`src/rtl/recirc_ctrl_pkg.sv`:
```
`default_nettype none
// ============================================================================
// Module      : recirc_ctrl_pkg
// Description : Shared definitions for the recirculation controller: the
//               FSM state encoding and the default word width.
// Revision    : 1.0 - initial release
// ============================================================================
package recirc_ctrl_pkg;

  // The encoding is visible on the state output, so the values are fixed.
  typedef enum logic [1:0] {
    ST_RESET = 2'd0,
    ST_INIT  = 2'd1,
    ST_RUN   = 2'd2,
    ST_STALL = 2'd3
  } state_e;

  localparam int unsigned C_DATA_W_DEF = 32;

  // RUN and STALL are the states in which words may move.
  function automatic logic is_operational(input state_e s);
    return (s == ST_RUN) || (s == ST_STALL);
  endfunction

endpackage
`default_nettype wire

```
`src/rtl/recirc_fifo.sv`:
```
`default_nettype none
// ============================================================================
// Module      : recirc_fifo
// Description : Small synchronous in-order FIFO holding recirculated words.
//               Head word is presented combinationally from the read pointer.
// Revision    : 1.0 - initial release
// Ports       : clk_i        clock, rising edge
//               reset_i      asynchronous active-high reset (empties FIFO)
//               flush_i      synchronous flush, overrides push/pop
//               push_i       write push_data_i (caller guarantees !full)
//               push_data_i  word to store
//               pop_i        drop head word (caller guarantees !empty)
//               head_o       current head word
//               full_o       all FIFO_DEPTH entries occupied
//               empty_o      no entries occupied
// ============================================================================
module recirc_fifo #(
  parameter int DATA_W     = 32,
  parameter int FIFO_DEPTH = 4      // power of two, >= 2
) (
  input  logic              clk_i,
  input  logic              reset_i,
  input  logic              flush_i,
  input  logic              push_i,
  input  logic [DATA_W-1:0] push_data_i,
  input  logic              pop_i,
  output logic [DATA_W-1:0] head_o,
  output logic              full_o,
  output logic              empty_o
);

  localparam int AW = $clog2(FIFO_DEPTH);

  // One extra pointer bit distinguishes full from empty when the index bits match.
  logic [AW:0]       wr_ptr_q;
  logic [AW:0]       rd_ptr_q;
  logic [DATA_W-1:0] mem_q [FIFO_DEPTH];

  always_ff @(posedge clk_i or posedge reset_i) begin
    if (reset_i) begin
      wr_ptr_q <= '0;
      rd_ptr_q <= '0;
    end else if (flush_i) begin
      wr_ptr_q <= '0;
      rd_ptr_q <= '0;
    end else begin
      if (push_i) wr_ptr_q <= wr_ptr_q + 1'b1;
      if (pop_i)  rd_ptr_q <= rd_ptr_q + 1'b1;
    end
  end

  // Storage needs no reset: an entry is only read after it has been written.
  always_ff @(posedge clk_i) begin
    if (push_i && !flush_i) mem_q[wr_ptr_q[AW-1:0]] <= push_data_i;
  end

  assign head_o  = mem_q[rd_ptr_q[AW-1:0]];
  assign empty_o = (wr_ptr_q == rd_ptr_q);
  assign full_o  = (wr_ptr_q[AW-1:0] == rd_ptr_q[AW-1:0]) &&
                   (wr_ptr_q[AW] != rd_ptr_q[AW]);

endmodule
`default_nettype wire

```
`src/rtl/recirc_ctrl.sv`:
```
`default_nettype none
// ============================================================================
// Module      : recirc_ctrl
// Description : Sequencing controller for the recirculation demux ahead of
//               the striping stage. Selects forward/recirculate, picks the
//               demux input word, holds returned words in order and replays
//               them ahead of new input. Handles bring-up and stall health.
// Revision    : 1.0 - initial release
// Ports       : clk_i           clock, rising edge
//               reset_i         asynchronous active-high reset
//               init_i          bring-up (re)start pulse
//               in_valid_i      upstream word present
//               in_data_i       upstream word
//               in_ready_o      upstream word accepted when valid & ready
//               stripe_ready_i  striping stage can take a word
//               active_o        demux select: 1 forward, 0 recirculate
//               mux_data_o      demux din
//               block_data_i    demux out_block (returned word)
//               state_o         RESET=0 INIT=1 RUN=2 STALL=3
//               recirc_count_o  saturating recirculation counter
//               stall_err_o     sticky stall timeout
// ============================================================================
module recirc_ctrl
  import recirc_ctrl_pkg::*;
#(
  parameter int DATA_W      = C_DATA_W_DEF,
  parameter int FIFO_DEPTH  = 4,
  parameter int INIT_CYCLES = 4,    // 1..256
  parameter int MAX_STALL   = 15    // 1..255
) (
  input  logic              clk_i,
  input  logic              reset_i,
  input  logic              init_i,
  input  logic              in_valid_i,
  input  logic [DATA_W-1:0] in_data_i,
  output logic              in_ready_o,
  input  logic              stripe_ready_i,
  output logic              active_o,
  output logic [DATA_W-1:0] mux_data_o,
  input  logic [DATA_W-1:0] block_data_i,
  output logic [1:0]        state_o,
  output logic [7:0]        recirc_count_o,
  output logic              stall_err_o
);

  localparam logic [7:0] C_INIT_LAST  = 8'(INIT_CYCLES - 1);
  localparam logic [7:0] C_STALL_LAST = 8'(MAX_STALL - 1);

  state_e      state_q;
  logic [7:0]  init_cnt_q;
  logic [7:0]  stall_cnt_q;
  logic [7:0]  recirc_cnt_q;
  logic        stall_err_q;

  logic              w_op;
  logic              w_present;
  logic              w_full;
  logic              w_empty;
  logic              w_push;
  logic              w_pop;
  logic              w_flush;
  logic [DATA_W-1:0] w_head;
  logic [DATA_W-1:0] w_push_data_d;

  assign w_op      = is_operational(state_q);
  assign w_present = !w_empty || in_valid_i;

  assign active_o   = w_op && w_present && stripe_ready_i;
  // Held words always go before new input to keep order.
  assign mux_data_o = (w_op && w_present) ? (w_empty ? in_data_i : w_head) : '0;
  // Deliberately ignores a same-cycle pop so the full check stays registered-only.
  assign in_ready_o = w_op && !w_full;

  assign w_pop   = active_o && !w_empty;
  // An accepted word is held unless it went straight through the demux.
  assign w_push  = in_valid_i && in_ready_o && !(w_empty && stripe_ready_i);
  // When empty the input word itself was on din and came back via out_block.
  assign w_push_data_d = w_empty ? block_data_i : in_data_i;
  assign w_flush = w_op && init_i;

  recirc_fifo #(
    .DATA_W     (DATA_W),
    .FIFO_DEPTH (FIFO_DEPTH)
  ) u_fifo (
    .clk_i       (clk_i),
    .reset_i     (reset_i),
    .flush_i     (w_flush),
    .push_i      (w_push),
    .push_data_i (w_push_data_d),
    .pop_i       (w_pop),
    .head_o      (w_head),
    .full_o      (w_full),
    .empty_o     (w_empty)
  );

  always_ff @(posedge clk_i or posedge reset_i) begin
    if (reset_i) begin
      state_q      <= ST_RESET;
      init_cnt_q   <= '0;
      stall_cnt_q  <= '0;
      recirc_cnt_q <= '0;
      stall_err_q  <= 1'b0;
    end else begin
      if (w_op && w_present && !stripe_ready_i && (recirc_cnt_q != 8'hFF))
        recirc_cnt_q <= recirc_cnt_q + 8'd1;

      case (state_q)
        ST_RESET: begin
          if (init_i) begin
            state_q    <= ST_INIT;
            init_cnt_q <= '0;
          end
        end
        ST_INIT: begin
          if (init_i)                        init_cnt_q <= '0;
          else if (init_cnt_q == C_INIT_LAST) state_q   <= ST_RUN;
          else                               init_cnt_q <= init_cnt_q + 8'd1;
        end
        ST_RUN: begin
          if (!init_i && w_full && !stripe_ready_i) state_q <= ST_STALL;
        end
        ST_STALL: begin
          if (!init_i) begin
            if (stripe_ready_i) begin
              state_q     <= ST_RUN;
              stall_cnt_q <= '0;
            end else begin
              if (stall_cnt_q != 8'hFF)        stall_cnt_q <= stall_cnt_q + 8'd1;
              if (stall_cnt_q == C_STALL_LAST) stall_err_q <= 1'b1;
            end
          end
        end
        default: state_q <= ST_RESET;
      endcase

      // Restart from RUN/STALL wins over everything above.
      if (w_op && init_i) begin
        state_q      <= ST_INIT;
        init_cnt_q   <= '0;
        stall_cnt_q  <= '0;
        recirc_cnt_q <= '0;
        stall_err_q  <= 1'b0;
      end
    end
  end

  assign state_o        = state_q;
  assign recirc_count_o = recirc_cnt_q;
  assign stall_err_o    = stall_err_q;

endmodule
`default_nettype wire

```
`config.mk`:
```
export PLATFORM = asap7
export DESIGN_NAME = recirc_ctrl
export DESIGN_NICKNAME = d
export VERILOG_FILES = /design/src/rtl/recirc_ctrl_pkg.sv /design/src/rtl/recirc_fifo.sv /design/src/rtl/recirc_ctrl.sv
export SDC_FILE = /design/constraint.sdc
export NUM_CORES = 1
export LEC_CHECK = 0
export ABC_CLOCK_PERIOD_IN_PS = 300
export BUFFER_PORTS_ARGS = -buffer_cell BUFx2_ASAP7_75t_R
export CORE_ASPECT_RATIO = 0.9
export CORE_UTILIZATION = 60
export CORNER = BC
export CTS_BUF_LIST = BUFx4_ASAP7_75t_R BUFx8_ASAP7_75t_R
export CTS_CLUSTER_DIAMETER = 40
export DETAILED_ROUTE_END_ITERATION = 10
export PLACE_DENSITY = 0.83
export SKIP_LAST_GASP = 1
export SYNTH_ARGS = -nofsm -noshare
export SYNTH_HDL_FRONTEND = slang
export SYNTH_SLANG_ARGS = --single-unit
```
`constraint.sdc`:
```
# times in ps, capacitances in fF
create_clock -name clk_i -period 300 [get_ports clk_i]
set_input_delay 45 -clock clk_i [delete_from_list [all_inputs] [get_ports clk_i]]
set_output_delay 45 -clock clk_i [all_outputs]
set_load 1 [all_outputs]
```
## Yosys cells after proc, flatten, opt, wreduce, memory -nomap -nowiden

Memory sizes are Yosys's and may differ from the RTL's.
Cells that the tools add are included.

- $add $sub $neg: 5
- Eq/ne operators: 19
- Mux-type cells: 34
- Reductions and logical operators: 34

Operator list:

| cell | number |
|---|---|
| $mux 32 | 3 |
| $mux 8 | 11 |
| $add 8x1->8 const B | 3 |
| $ne 8x8->1 const B | 2 |
| $pmux 8 s2 | 1 |
| $ne 3x2->1 const B | 5 |
| $logic_and 1x1->1 | 14 |
| $mux 2 | 7 |
| $mux 3 | 4 |
| $reduce_bool 2->1 | 5 |
| $eq 8x2->1 const B | 1 |
| $eq 8x4->1 const B | 1 |
| $pmux 2 s4 | 1 |
| $mux 1 | 7 |
| $add 3x1->3 const B | 2 |
| $logic_not 1->1 | 6 |
| $reduce_and 3->1 | 2 |
| $reduce_and 6->1 | 1 |
| $reduce_bool 3->1 | 2 |
| $eq 2x2->1 const B | 2 |
| $ne 2x1->1 const B | 2 |
| $ne 4x3->1 const B | 1 |
| $reduce_and 4->1 | 1 |
| $eq 3x3->1 | 1 |
| other kinds (6) | 7 |

- Bits in registers: 33
- Memory bits (writable): 128
- Input bits: 69
- Output and inout port bits: 45
- Word-level logic and storage cells: 100
- Memories: 1

Memories:

| memory | words | bits a word | rd ports | clocked after memory_dff | wr ports | line | RTL |
|---|---|---|---|---|---|---|---|
| u_fifo.mem_q | 4 | 32 | 1 | 0 | 1 | recirc_fifo.sv:37 | `logic [DATA_W-1:0] mem_q [FIFO_DEPTH];` |

## Logic depth before layout (Yosys ltp)

Gate-level depths: netlist (run 1).

- Depth in word-level cells: 9
- Gate-level depth with buffers: 9
- Depth with buffers taken out: 5

## By module

Synthesis (run 1) repeated with hierarchy kept, for this count alone.

- Cells, all modules: 1163
- Area, all modules: 139.647 sq um

Modules (own cells, without submodules):

| module | instances | cells an instance | area an instance (sq um) | sequential area each (sq um) |
|---|---|---|---|---|
| recirc_fifo | 1 | 798 | 98.911 | 39.599 |
| recirc_ctrl | 1 | 365 | 40.737 | 10.235 |

## Worst setup path before layout (run 1)

OpenSTA, ideal clock, no wires.

- Path type: register -> register
- From: reg u_fifo.wr_ptr_q[1]
- To: mem u_fifo.mem_q[2][3]
- Setup time: 15.0 ps
- Arrival time: 228.3 ps
- Data required time: 285.0 ps
- Slack: 56.7 ps
- Cell stages (with the launch flop): 9
- Path buffers: 3
- Period minus slack after synthesis: 243.3 ps
- Cells stage by stage: DFFASRHQNx1 > XNOR2x1 > OA211x2 > BUFx3 > OR5x1 > BUFx6f > BUFx12f > NAND2x1 > OA21x2

- Cells in the longest elaborated chain, start to end: 9
- Elaborated cells between the ends (all ways): 13
- Classes of those cells: eq/ne: 2; mux: 3; reduce/logical: 8

Ends and longest elaborated chain:

| what | line | RTL |
|---|---|---|
| from (decl) | recirc_fifo.sv:35 | `logic [AW:0] wr_ptr_q;` |
| from (signal assigned) | recirc_fifo.sv:47 | `if (push_i) wr_ptr_q <= wr_ptr_q + 1'b1;` |
| $eq 2x2->1 | recirc_fifo.sv:59 | `assign full_o = (wr_ptr_q[AW-1:0] == rd_ptr_q[AW-1:0]) &&` |
| $logic_and 1x1->1 | recirc_fifo.sv:59 |  |
| $logic_not 1->1 | recirc_ctrl.sv:72 | `assign in_ready_o = w_op && !w_full;` |
| $logic_and 1x1->1 | recirc_ctrl.sv:72 |  |
| $logic_and 1x1->1 (2 in a row) | recirc_ctrl.sv:76 | `assign w_push = in_valid_i && in_ready_o && !(w_empty && stripe_ready_i);` |
| $logic_and 1x1->1 | recirc_fifo.sv:54 | `if (push_i && !flush_i) mem_q[wr_ptr_q[AW-1:0]] <= push_data_i;` |
| $mux 1 | recirc_fifo.sv:54 |  |
| $mux 1 (not written as such) | recirc_fifo.sv:54 |  |
| to (decl) | recirc_fifo.sv:37 |  |

Parallel ways exist; a longest one is shown, timed or not.

## Worst setup path in the final report (run 1)

- From: reg u_fifo.rd_ptr_q[1]
- To: out mux_data_o[2]

- Cells in the longest elaborated chain, start to end: 5
- Elaborated cells between the ends (all ways): 7
- Classes of those cells: eq/ne: 1; mux: 2; reduce/logical: 3; memory: 1

Ends and longest elaborated chain:

| what | line | RTL |
|---|---|---|
| from (decl) | recirc_fifo.sv:36 | `logic [AW:0] rd_ptr_q;` |
| from (signal assigned) | recirc_fifo.sv:48 | `if (pop_i) rd_ptr_q <= rd_ptr_q + 1'b1;` |
| branches (longest 4 deep; another with $mem_v2 4x32) | - |  |
| $mux 32 * | recirc_ctrl.sv:70 | `assign mux_data_o = (w_op && w_present) ? (w_empty ? in_data_i : w_head) : '0;` |
| to (decl) | recirc_ctrl.sv:39 | `output logic [DATA_W-1:0] mux_data_o,` |

Mark *: on every way between the ends.

==> results.yml, run 1 <==
cts:
  clock_latency_ps: 59
  cts_tree: "done"
  cts_buffers: 17
  cts.sinks: 161
  clkTransAtPathRegs_ps: 16
  h-tree-depth: 4
  ctsHoldBuffers: 0
  clockBufferDepth: 2
  root_buffer: "BUFx4"
critical_path:
  reg2reg_from: "u_fifo.rd_ptr_q[0]$_DFFE_PP0P_"
  crit_end: "mux_data_o[2]"
  path_max_fanout: 32
  cp.required_ps: 255
  critPathLaunchType: "flop"
  crit_chain: "BUFx6f > BUFx16f > NAND2x1 > OA211x2 > OR3x1 > OA211x2 > BUFx2"
  rrSetupSlack_ps: 25
  critPathLaunch: "u_fifo.rd_ptr_q[1]$_DFFE_PP0P_"
  crit_path_end_kind: "output port"
  r2r-end: "u_fifo.mem_q[2][28]$_DFFE_PP_"
  cp_slowest_cell: "DFFASRHQNx1"
  critPathArrivalTime_ps: 260
  critical_path_class: "reg -> out"
  worstRegToRegCells: 6
  slowest_delay_ps: 50
  crit_top_cell: "OA211x2"
route:
  routedLengthm2_um: 959
  drt_iter0_markers: 158
  drt_first_pass_iters: 3
  m3_length_um: 1080
  via_per_inst: 7.46
  postRouteAntennaNets: 0
  routed.top_layer: "M5"
  drc: 0
  vias: 8973
  wl_m4_um: 290
  drt_wl_total_um: 2390
  wl_per_cell_um: 1.99
synth:
  ys_async_sr_fraction: 0.205
  avgSynthCellArea_um2: 0.129
  seq_area_frac_synth: 0.400
  synth.area.top_cells: "DFFHQNx1, NAND2x1, OA21x2, DFFASRHQNx1, OA211x2"
  synth.most_common_cell: "NAND2x1"
  synthCells: 969
  synth_area_leader_cell: "DFFHQNx1"
  synth-seq-cells: 161
  synth_top_area_share: 0.299
  ys_types: 31
  ys.flop_type: "DFFHQNx1"
  synthesis.yosys.warnings: 1
  syn_area_um2: 125
  synth_commonest_cells: "NAND2x1, OA21x2, DFFHQNx1, OA211x2, INVx1"
pwr:
  peakVddDrop_uv: 11400
  switching_share: 0.370
  p_leak_nw: 87.3
  internal_power_mw: 3.12
  p_total_mw: 4.96
  p_switching_mw: 1.84
  clock_power_share: 0.126
  powerDensity_nw_per_um2: 35600
  power_frac_comb: 0.546
  sequentialPowerShare: 0.328
finish:
  layout.area.seq_um2: 49.8
  drive_above_1_share: 0.432
  fin_area_um2: 139
  area_growth_pct: 11.7
  fillers: 1110
  layout.nets: 1159
  diodes: 0
  multi_input_area_um2: 63.9
die:
  initial_utilization: 0.611
  core_um2: 204
  fp.dieArea_um2: 269
  row_count: 50
  die_y_um: 15.7
  die_w_um: 17.2
  io_pins: 114
outcome:
  status: "finished with violations"
  violations: "negative setup slack"
sta:
  slew_headroom: 0.349
  fin_ws_ps: -5.25
  tightest_slew_ps: 208
  fmax_mhz: 3280
  setup_viol: 27
  period_minus_slack_ps: 305
  setup_tns_ps: -61.6
  period_share: 1.02
  fin_skew_ps: 4.69
  slew_violations: 0
  hold_ws_ps: 10.3
  rsz0062_at_grt: "yes"
  hold_violations: 0
global_route:
  grt_pass1_vias: 7967
  grt_pass1_wl_um: 3820
  grt_max_degree: 66
  grt_overflow: 0
  track_usage: 0.108
place:
  numPortBuffers: 113
  gp_congestion: 0.536
  postPlaceCellArea_um2: 132
  hpwl_um: 1440
hold_path:
  hp-class: "in -> reg"
  hold_start: "init_i"
run:
  drv_cap: 0
-- critical path, delay by kind of cell (launching register included) --
family                 cells  cell delay, ps
DFF                        1              50
and+or+nand+nor            2              29
AOI/OAI and AO/OA          2              53
buffers and inverters      3              61
-- cell type report --
type,count,share of cell area
Clock buffer,19,0.0233
Multi-Input combinational cell,647,0.459
Sequential cell,161,0.358
Tap cell,100,0.0209
Timing Repair Buffer,145,0.0943
Tie cell,33,0.0104
Inverter,85,0.0267
Clock inverter,13,0.00785
-- placed cells by master, fill, tap and decap left out, types with 10 or more instances in the layout --
cell type | synthesis | layout
BUFx3 | 12 | 12
OR3x1 | 47 | 47
DFFASRHQNx1 | 33 | 33
INVx1 | 85 | 85
AND2x2 | 40 | 40
BUFx2 | 48 | 113
OA21x2 | 134 | 134
OA211x2 | 105 | 105
AO21x1 | 38 | 38
AND3x1 | 11 | 10
BUFx8 | 0 | 18
BUFx6f | 5 | 10
DFFHQNx1 | 128 | 128
NOR2x1 | 12 | 11
NAND2x1 | 203 | 203
TIEHIx1 | 1 | 33
-- metrics by stage --
step,util,instances,worst slack (ps)
after detailed placement,0.647,1156,24.6
after floorplan,-,1001,56.7
after global routing,0.682,1203,-12.3
after global placement,0.647,1156,28.6
after CTS,0.681,1202,-0.503
final,0.682,1203,-5.25
-- what timing repair did --
action / CTS / global route
cloned: 6 / 1
endpoints found under the setup margin: 32 / 32
resized for setup: 19 / 5
setup buffers: 8 / 0
pin swaps: 1 / 0
-- state kept, by name, indices dropped and copies added, names as in the netlist --
name             flops
u_fifo.mem_q       128
init_cnt_q           8
recirc_count_o       8
u_fifo.wr_ptr_q      3
state_o              2
stall_err_o          1
stall_cnt_q          8
u_fifo.rd_ptr_q      3
-- how the worst min path moves through the flow --
stage                                end  slack, ps  cells past startpoint
6_report          state_o[0]$_DFFE_PP0P_         10                      2
3_5_place_dp   init_cnt_q[1]$_DFFE_PP0P_         38                      1
5_1_grt           state_o[0]$_DFFE_PP0P_          8                      2
3_3_place_gp   init_cnt_q[1]$_DFFE_PP0P_         39                      1
2_1_floorplan  init_cnt_q[1]$_DFFE_PP0P_         37                      1
4_1_cts           state_o[0]$_DFFE_PP0P_         10                      2
-- power by group through the flow --
stage	logic (mW)	clock network, mW	registers, mW
6_report	2.71	0.623	1.63
5_1_grt	2.83	0.650	1.65
4_1_cts	2.69	0.624	1.63
3_5_place_dp	2.53	0	1.66
3_3_place_gp	2.51	0	1.65
2_1_floorplan	2.26	0	1.63
-- layer usage --
layer	up-vias	track usage
M1	3476	-
M2	4846	0.274
M3	574	0.201
M4	77	0.0268
M5	0	0.0262
M6	0	0
M7	-	0
-- logic make-up (layout without fill, tap and decap cells) --
logic type,Yosys count,count (layout),share of synthesized area
compound gates,296,296,0.254
xor+xnor,11,11,0.0143
buf+inv,160,262,0.0885
flops,161,161,0.400
other cells,1,33,0.000351
simple gates,340,340,0.243
Note: power is estimated with default switching activity, not from simulation.
==> inputs of run 2 (changes only) <==
Settings changed: CORE_MARGIN set to 2.5.
==> run 2 against run 1 <==
Largest cell class unchanged. Worst setup slack worse by 8.8 ps. Global-route usage decreased by 2.8 points. Critical path depth unchanged. First-iteration DRC count rose by 91%. Utilization rose by 1.8 points. The run still ends with negative setup slack unresolved. Highest routed layer is now M6.
==> results.yml, run 2 (same netlist as run 1, synthesis figures left out) <==
critical_path:
  critPathBufInv: 3
  critPathLaunch: "u_fifo.rd_ptr_q[1]$_DFFE_PP0P_"
  reg2reg_from: "u_fifo.rd_ptr_q[1]$_DFFE_PP0P_"
  critical_path_class: "reg -> out"
  r2r-end: "u_fifo.mem_q[0][4]$_DFFE_PP_"
  worstRegToRegCells: 8
  critPathLaunchType: "flop"
  cp_slowest_cell: "DFFASRHQNx1"
  crit_family: "simple AND/OR/NAND/NOR gates"
  slowest_delay_ps: 48
  crit_chain: "BUFx3 > XNOR2x1 > AND3x4 > BUFx12f > OR3x1 > OA211x2 > BUFx2"
  crit_path_end_kind: "output port"
  rrSetupSlack_ps: 23
  path_max_fanout: 17
  cp.required_ps: 255
  critPathArrivalTime_ps: 269
route:
  drt_first_pass_iters: 4
  drc: 0
  wl_per_cell_um: 2.21
  postRouteAntennaNets: 0
  drt_wl_total_um: 2680
  via_per_inst: 7.60
  vias: 9187
  drt_iter0_markers: 302
cts:
  cts_buffers: 17
  ctsHoldBuffers: 0
  root_buffer: "BUFx4"
  clockBufferDepth: 2
  clock_latency_ps: 59
  h-tree-depth: 4
  cts_tree: "done"
  cts.sinks: 161
  clkTransAtPathRegs_ps: 13
hold_path:
  holdPathStages: 2
  hp-class: "in -> reg"
  whs_endpoint: "state_o[0]$_DFFE_PP0P_"
  hold_start: "init_i"
die:
  core_um2: 200
  row_count: 49
  die_y_um: 18.7
  initial_utilization: 0.623
  io_pins: 114
  fp.dieArea_um2: 377
  die_w_um: 20.2
sta:
  tightest_slew_ps: 203
  hold_violations: 0
  period_share: 1.05
  period_minus_slack_ps: 314
  fmax_mhz: 3180
  slew_headroom: 0.367
  fin_skew_ps: 4.45
  rsz0062_at_grt: "yes"
  slew_violations: 0
  hold_ws_ps: 13.5
  setup_viol: 32
  fin_ws_ps: -14.0
finish:
  fillers: 1059
  layout.nets: 1167
  most-common-layout-cells: "NAND2x1, OA21x2, DFFHQNx1"
  fin_area_um2: 140
  fin_util: 0.700
  largest_register_ffs: 128
  area_growth_pct: 12.4
  multi_input_area_um2: 64.0
  layout_commonest_cell: "NAND2x1"
  diodes: 0
  drive_above_1_share: 0.437
  finalNonFillerCells: 1209
  layout.area.seq_um2: 49.8
global_route:
  grt_pass1_wl_um: 3990
  track_usage: 0.0797
  grt_max_degree: 66
  grt_pass1_vias: 7914
  grt_overflow: 0
pwr:
  p_leak_nw: 88.5
  power_frac_comb: 0.563
  clock_power_share: 0.115
  p_total_mw: 5.05
  sequentialPowerShare: 0.322
  internal_power_mw: 3.18
  switching_share: 0.370
  peakVddDrop_uv: 12600
  powerDensity_nw_per_um2: 36000
  p_switching_mw: 1.87
run:
  drv_cap: 0
outcome:
  violations: "negative setup slack"
  status: "finished with violations"
place:
  hpwl_um: 1660
  placed_cells: 1156
  postPlaceCellArea_um2: 132
  gp_congestion: 0.531
  numPortBuffers: 113
-- run 2: cell types whose count changed in the layout (fill, tap and decap cells not counted), sizes merged --
cell / delta
BUF: +8
-- run 2: worst max-delay path by stage --
stage / to / cells after the start
global placement: u_fifo.mem_q[0][2]$_DFFE_PP_ / 6
CTS: mux_data_o[4] / 7
floorplan: u_fifo.mem_q[2][3]$_DFFE_PP_ / 8
finish: mux_data_o[23] / 7
detailed placement: u_fifo.mem_q[2][5]$_DFFE_PP_ / 6
global route: mux_data_o[23] / 7
-- run 2: layer usage --
layer / wire length [um] / GRT usage / vias to the layer above
M2: 1010 / 0.188 / 4980
M3: 1220 / 0.150 / 620
M6: 1 / 0 / 0
M5: 97 / 0.0253 / 2
M1: - / - / 3493
M7: 0 / 0 / -
M4: 348 / 0.0256 / 92
-- run 2: layout make-up --
cell class                 instances  area share
tie                               33      0.0103
clock inverter                    13     0.00624
clock buffer                      19      0.0222
tap                               98      0.0204
inverter                          85      0.0265
multi-input combinational        647       0.457
timing repair buffer             153       0.102
sequential                       161       0.356
-- run 2: repair_timing --
item                                    4_1_cts  5_1_grt
setup buffers                                 8        4
endpoints found under the setup margin       33       32
gates resized for setup                      12       27
cloned                                        4        5
pin swaps                                     2       10
-- run 2: per-stage QoR --
step                setup WS, ps  TNS (ps)
floorplan                   56.7         0
global placement            38.9         0
detailed placement          35.2         0
CTS                      -0.0580   -0.0580
global route               -20.6      -458
finish                     -14.0      -231
-- run 2: power by group through the flow --
stage	combinational, mW	clock (mW)	sequential [mW]
final	2.84	0.582	1.63
after global routing	2.96	0.610	1.64
after CTS	2.68	0.582	1.62
after detailed placement	2.54	0	1.66
after global placement	2.52	0	1.66
after floorplan	2.26	0	1.63
==> inputs of run 3 (changes only) <==
Settings changed: ABC_AREA set to 1, ABC_CLOCK_PERIOD_IN_PS 300 to 314, PLACE_DENSITY 0.83 to 0.82, SETUP_SLACK_MARGIN set to 10.0.
Clock period 300 ps to 314 ps, I/O delays scaled along.
==> run 3 against run 2 <==
Global-route usage is 1.2 points higher. Critical path depth grew 1. Via count rose by 25%. First-iteration DRC count fell by 12%. The flow now finishes without violations. Largest power group unchanged. Worst setup slack improved by 22 ps. Critical endpoint is now mux_data_o[14].
==> results.yml, run 3 <==
outcome:
  status: "completed"
finish:
  diodes: 0
  layout.nets: 1524
  fin_area_um2: 178
  area_growth_pct: 12.7
  most-common-layout-cells: "INVx1, NAND2x1, AO21x1"
  layout_commonest_cell: "INVx1"
  drive_above_1_share: 0.191
  largest_register_ffs: 128
sta:
  period_share: 0.973
  setup_viol: 0
  period_minus_slack_ps: 306
  fin_skew_ps: 3.95
  hold_ws_ps: 22.7
  slew_violations: 0
  tightest_slew_ps: 211
  hold_violations: 0
  slew_headroom: 0.342
  rsz0062_at_grt: "yes"
  fmax_mhz: 3270
critical_path:
  path_max_fanout: 16
  crit_path_end_kind: "output port"
  crit_chain: "BUFx3 > XNOR2x1 > BUFx3 > NAND3x2 > OAI21x1 > BUFx6f > AOI21x1 > BUFx2"
  cp_slowest_cell: "DFFASRHQNx1"
  slowest_delay_ps: 45
  critPathArrivalTime_ps: 259
  cp.required_ps: 267
  critPathLaunchType: "flop"
  crit_family: "buffers and inverters"
  crit_top_cell: "BUFx3"
  critPathBufInv: 4
  critical_path_class: "reg -> out"
cts:
  root_buffer: "BUFx4"
  h-tree-depth: 4
  clockBufferDepth: 2
  clkTransAtPathRegs_ps: 15
  cts.sinks: 161
  ctsHoldBuffers: 0
  cts_tree: "done"
  cts_buffers: 17
  clock_latency_ps: 60
die:
  fp.dieArea_um2: 451
  die_w_um: 22.1
  row_count: 56
  core_um2: 258
  initial_utilization: 0.612
  die_y_um: 20.4
  io_pins: 114
route:
  wl_per_cell_um: 2.21
  drt_wl_total_um: 3490
  via_per_inst: 7.29
  routedLengthm2_um: 1230
  wl_m4_um: 459
  drc: 0
  drt_first_pass_iters: 5
  postRouteAntennaNets: 0
  m3_length_um: 1720
  vias: 11524
  drt_iter0_markers: 265
synth:
  synth_compound_area_frac: 0.290
  avgSynthCellArea_um2: 0.121
  synth_area_leader_cell: "DFFHQNx1"
  synthAdderAreaFrac: 0
  synthesis.yosys.warnings: 1
  syn_area_um2: 158
  synth_commonest_cells: "INVx1, NAND2x1, AO21x1, OAI21x1, DFFHQNx1"
  synth_top_area_share: 0.236
  ys.flop_type: "DFFHQNx1"
  synth-seq-cells: 161
  synth-xor-area-share: 0.0144
  synthCells: 1302
  synth.area.top_cells: "DFFHQNx1, OAI21x1, NAND2x1, AO21x1, NAND3x1"
  synthSimpleGateAreaFrac: 0.268
  ys_types: 35
  ys_async_sr_fraction: 0.205
  seq_area_frac_synth: 0.315
  synth_comb_area_leader: "compound AO/OA/AOI/OAI gates"
pwr:
  p_leak_nw: 102
  powerDensity_nw_per_um2: 34100
  peakVddDrop_uv: 10800
place:
  numPortBuffers: 113
  hpwl_um: 2340
  postPlaceCellArea_um2: 167
  gp_congestion: 0.561
hold_path:
  hp-class: "in -> reg"
run:
  drv_cap: 0
global_route:
  grt_pass1_wl_um: 5390
  grt_pass1_vias: 10455
  grt_overflow: 0
  track_usage: 0.0914
  grt_max_degree: 57
[run 3: cell families (layout without fill, tap and decap cells)]
| family | after synthesis | count (layout) |
|---|---|---|
| AOI/OAI and AO/OA | 443 | 443 |
| and+or+nand+nor | 381 | 382 |
| buffers and inverters | 302 | 435 |
| DFF | 161 | 161 |
| xor gates and xnor gates | 14 | 14 |
| other | 1 | 33 |
[run 3: where the power goes]
part	internal (mW)	leakage (nW)	switching (mW)
sequential	1.34	23.8	0.209
clock	0.269	3.49	0.325
combinational	1.59	74.2	2.34
total	3.19	102	2.87
[run 3: worst register-to-register path, delay by kind of cell, from the launching register on]
kind / cells / stage delay, ps
buf+inv: 5 / 97
xor+xnor: 1 / 20
simple gates: 4 / 55
compound gates: 2 / 52
flops: 1 / 44
[run 3: per-stage QoR]
stage                     worst slack (ps)   util  cells  power (mW)  TNS (ps)
after floorplan                       55.1      -   1334        4.54         0
after global placement                21.4  0.647   1511        4.94         0
after detailed placement              17.6  0.647   1511        4.98         0
after CTS                             8.86  0.677   1561        5.84         0
after global routing                 -2.61  0.690   1580        6.27     -8.63
final                                 8.34  0.690   1580        6.07         0
[run 3: final cells by class]
cell class	count	area, um2
fillers	1322	79.9
multi-input cells	839	91.1
inverters	209	9.29
tie cells	33	1.44
clock buffers	17	2.90
flip-flops and latches	161	49.8
clock inverters	15	1.94
well taps	112	3.27
repair buffers	194	18.3
[run 3: path summary, 6_finish.rpt]
path / endpoint / slack, ps / depth (start not counted) / startpoint
worst max-delay path: mux_data_o[14] / 8 / 8 / u_fifo.rd_ptr_q[1]$_DFFE_PP0P_
min in group asynchronous: recirc_count_o[1]$_DFFE_PP0P_ / 37 / 2 / reset_i
worst max register to register: u_fifo.mem_q[3][2]$_DFFE_PP_ / 35 / 12 / u_fifo.rd_ptr_q[1]$_DFFE_PP0P_
max in group asynchronous: state_o[1]$_DFFE_PP0P_ / 239 / 2 / reset_i
worst min-delay path: u_fifo.mem_q[0][0]$_DFFE_PP_ / 23 / 5 / block_data_i[0]
worst min register to register: init_cnt_q[2]$_DFFE_PP0P_ / 43 / 1 / init_cnt_q[2]$_DFFE_PP0P_
[run 3: per-layer routing]
layer	global-route usage	share of wire	vias to the layer above
M7	0	0	-
M3	0.187	0.49	746
M2	0.210	0.35	6234
M6	0	0	0
M4	0.0282	0.13	87
M5	0.0175	0.024	0
M1	-	-	4457
[run 3: repair_timing]
action                                  4_1_cts  5_1_grt
resized for setup                            35       33
endpoints found under the setup margin       33       33
gates cloned                                  7        2
pin swaps                                     3       18
setup buffers                                11       17
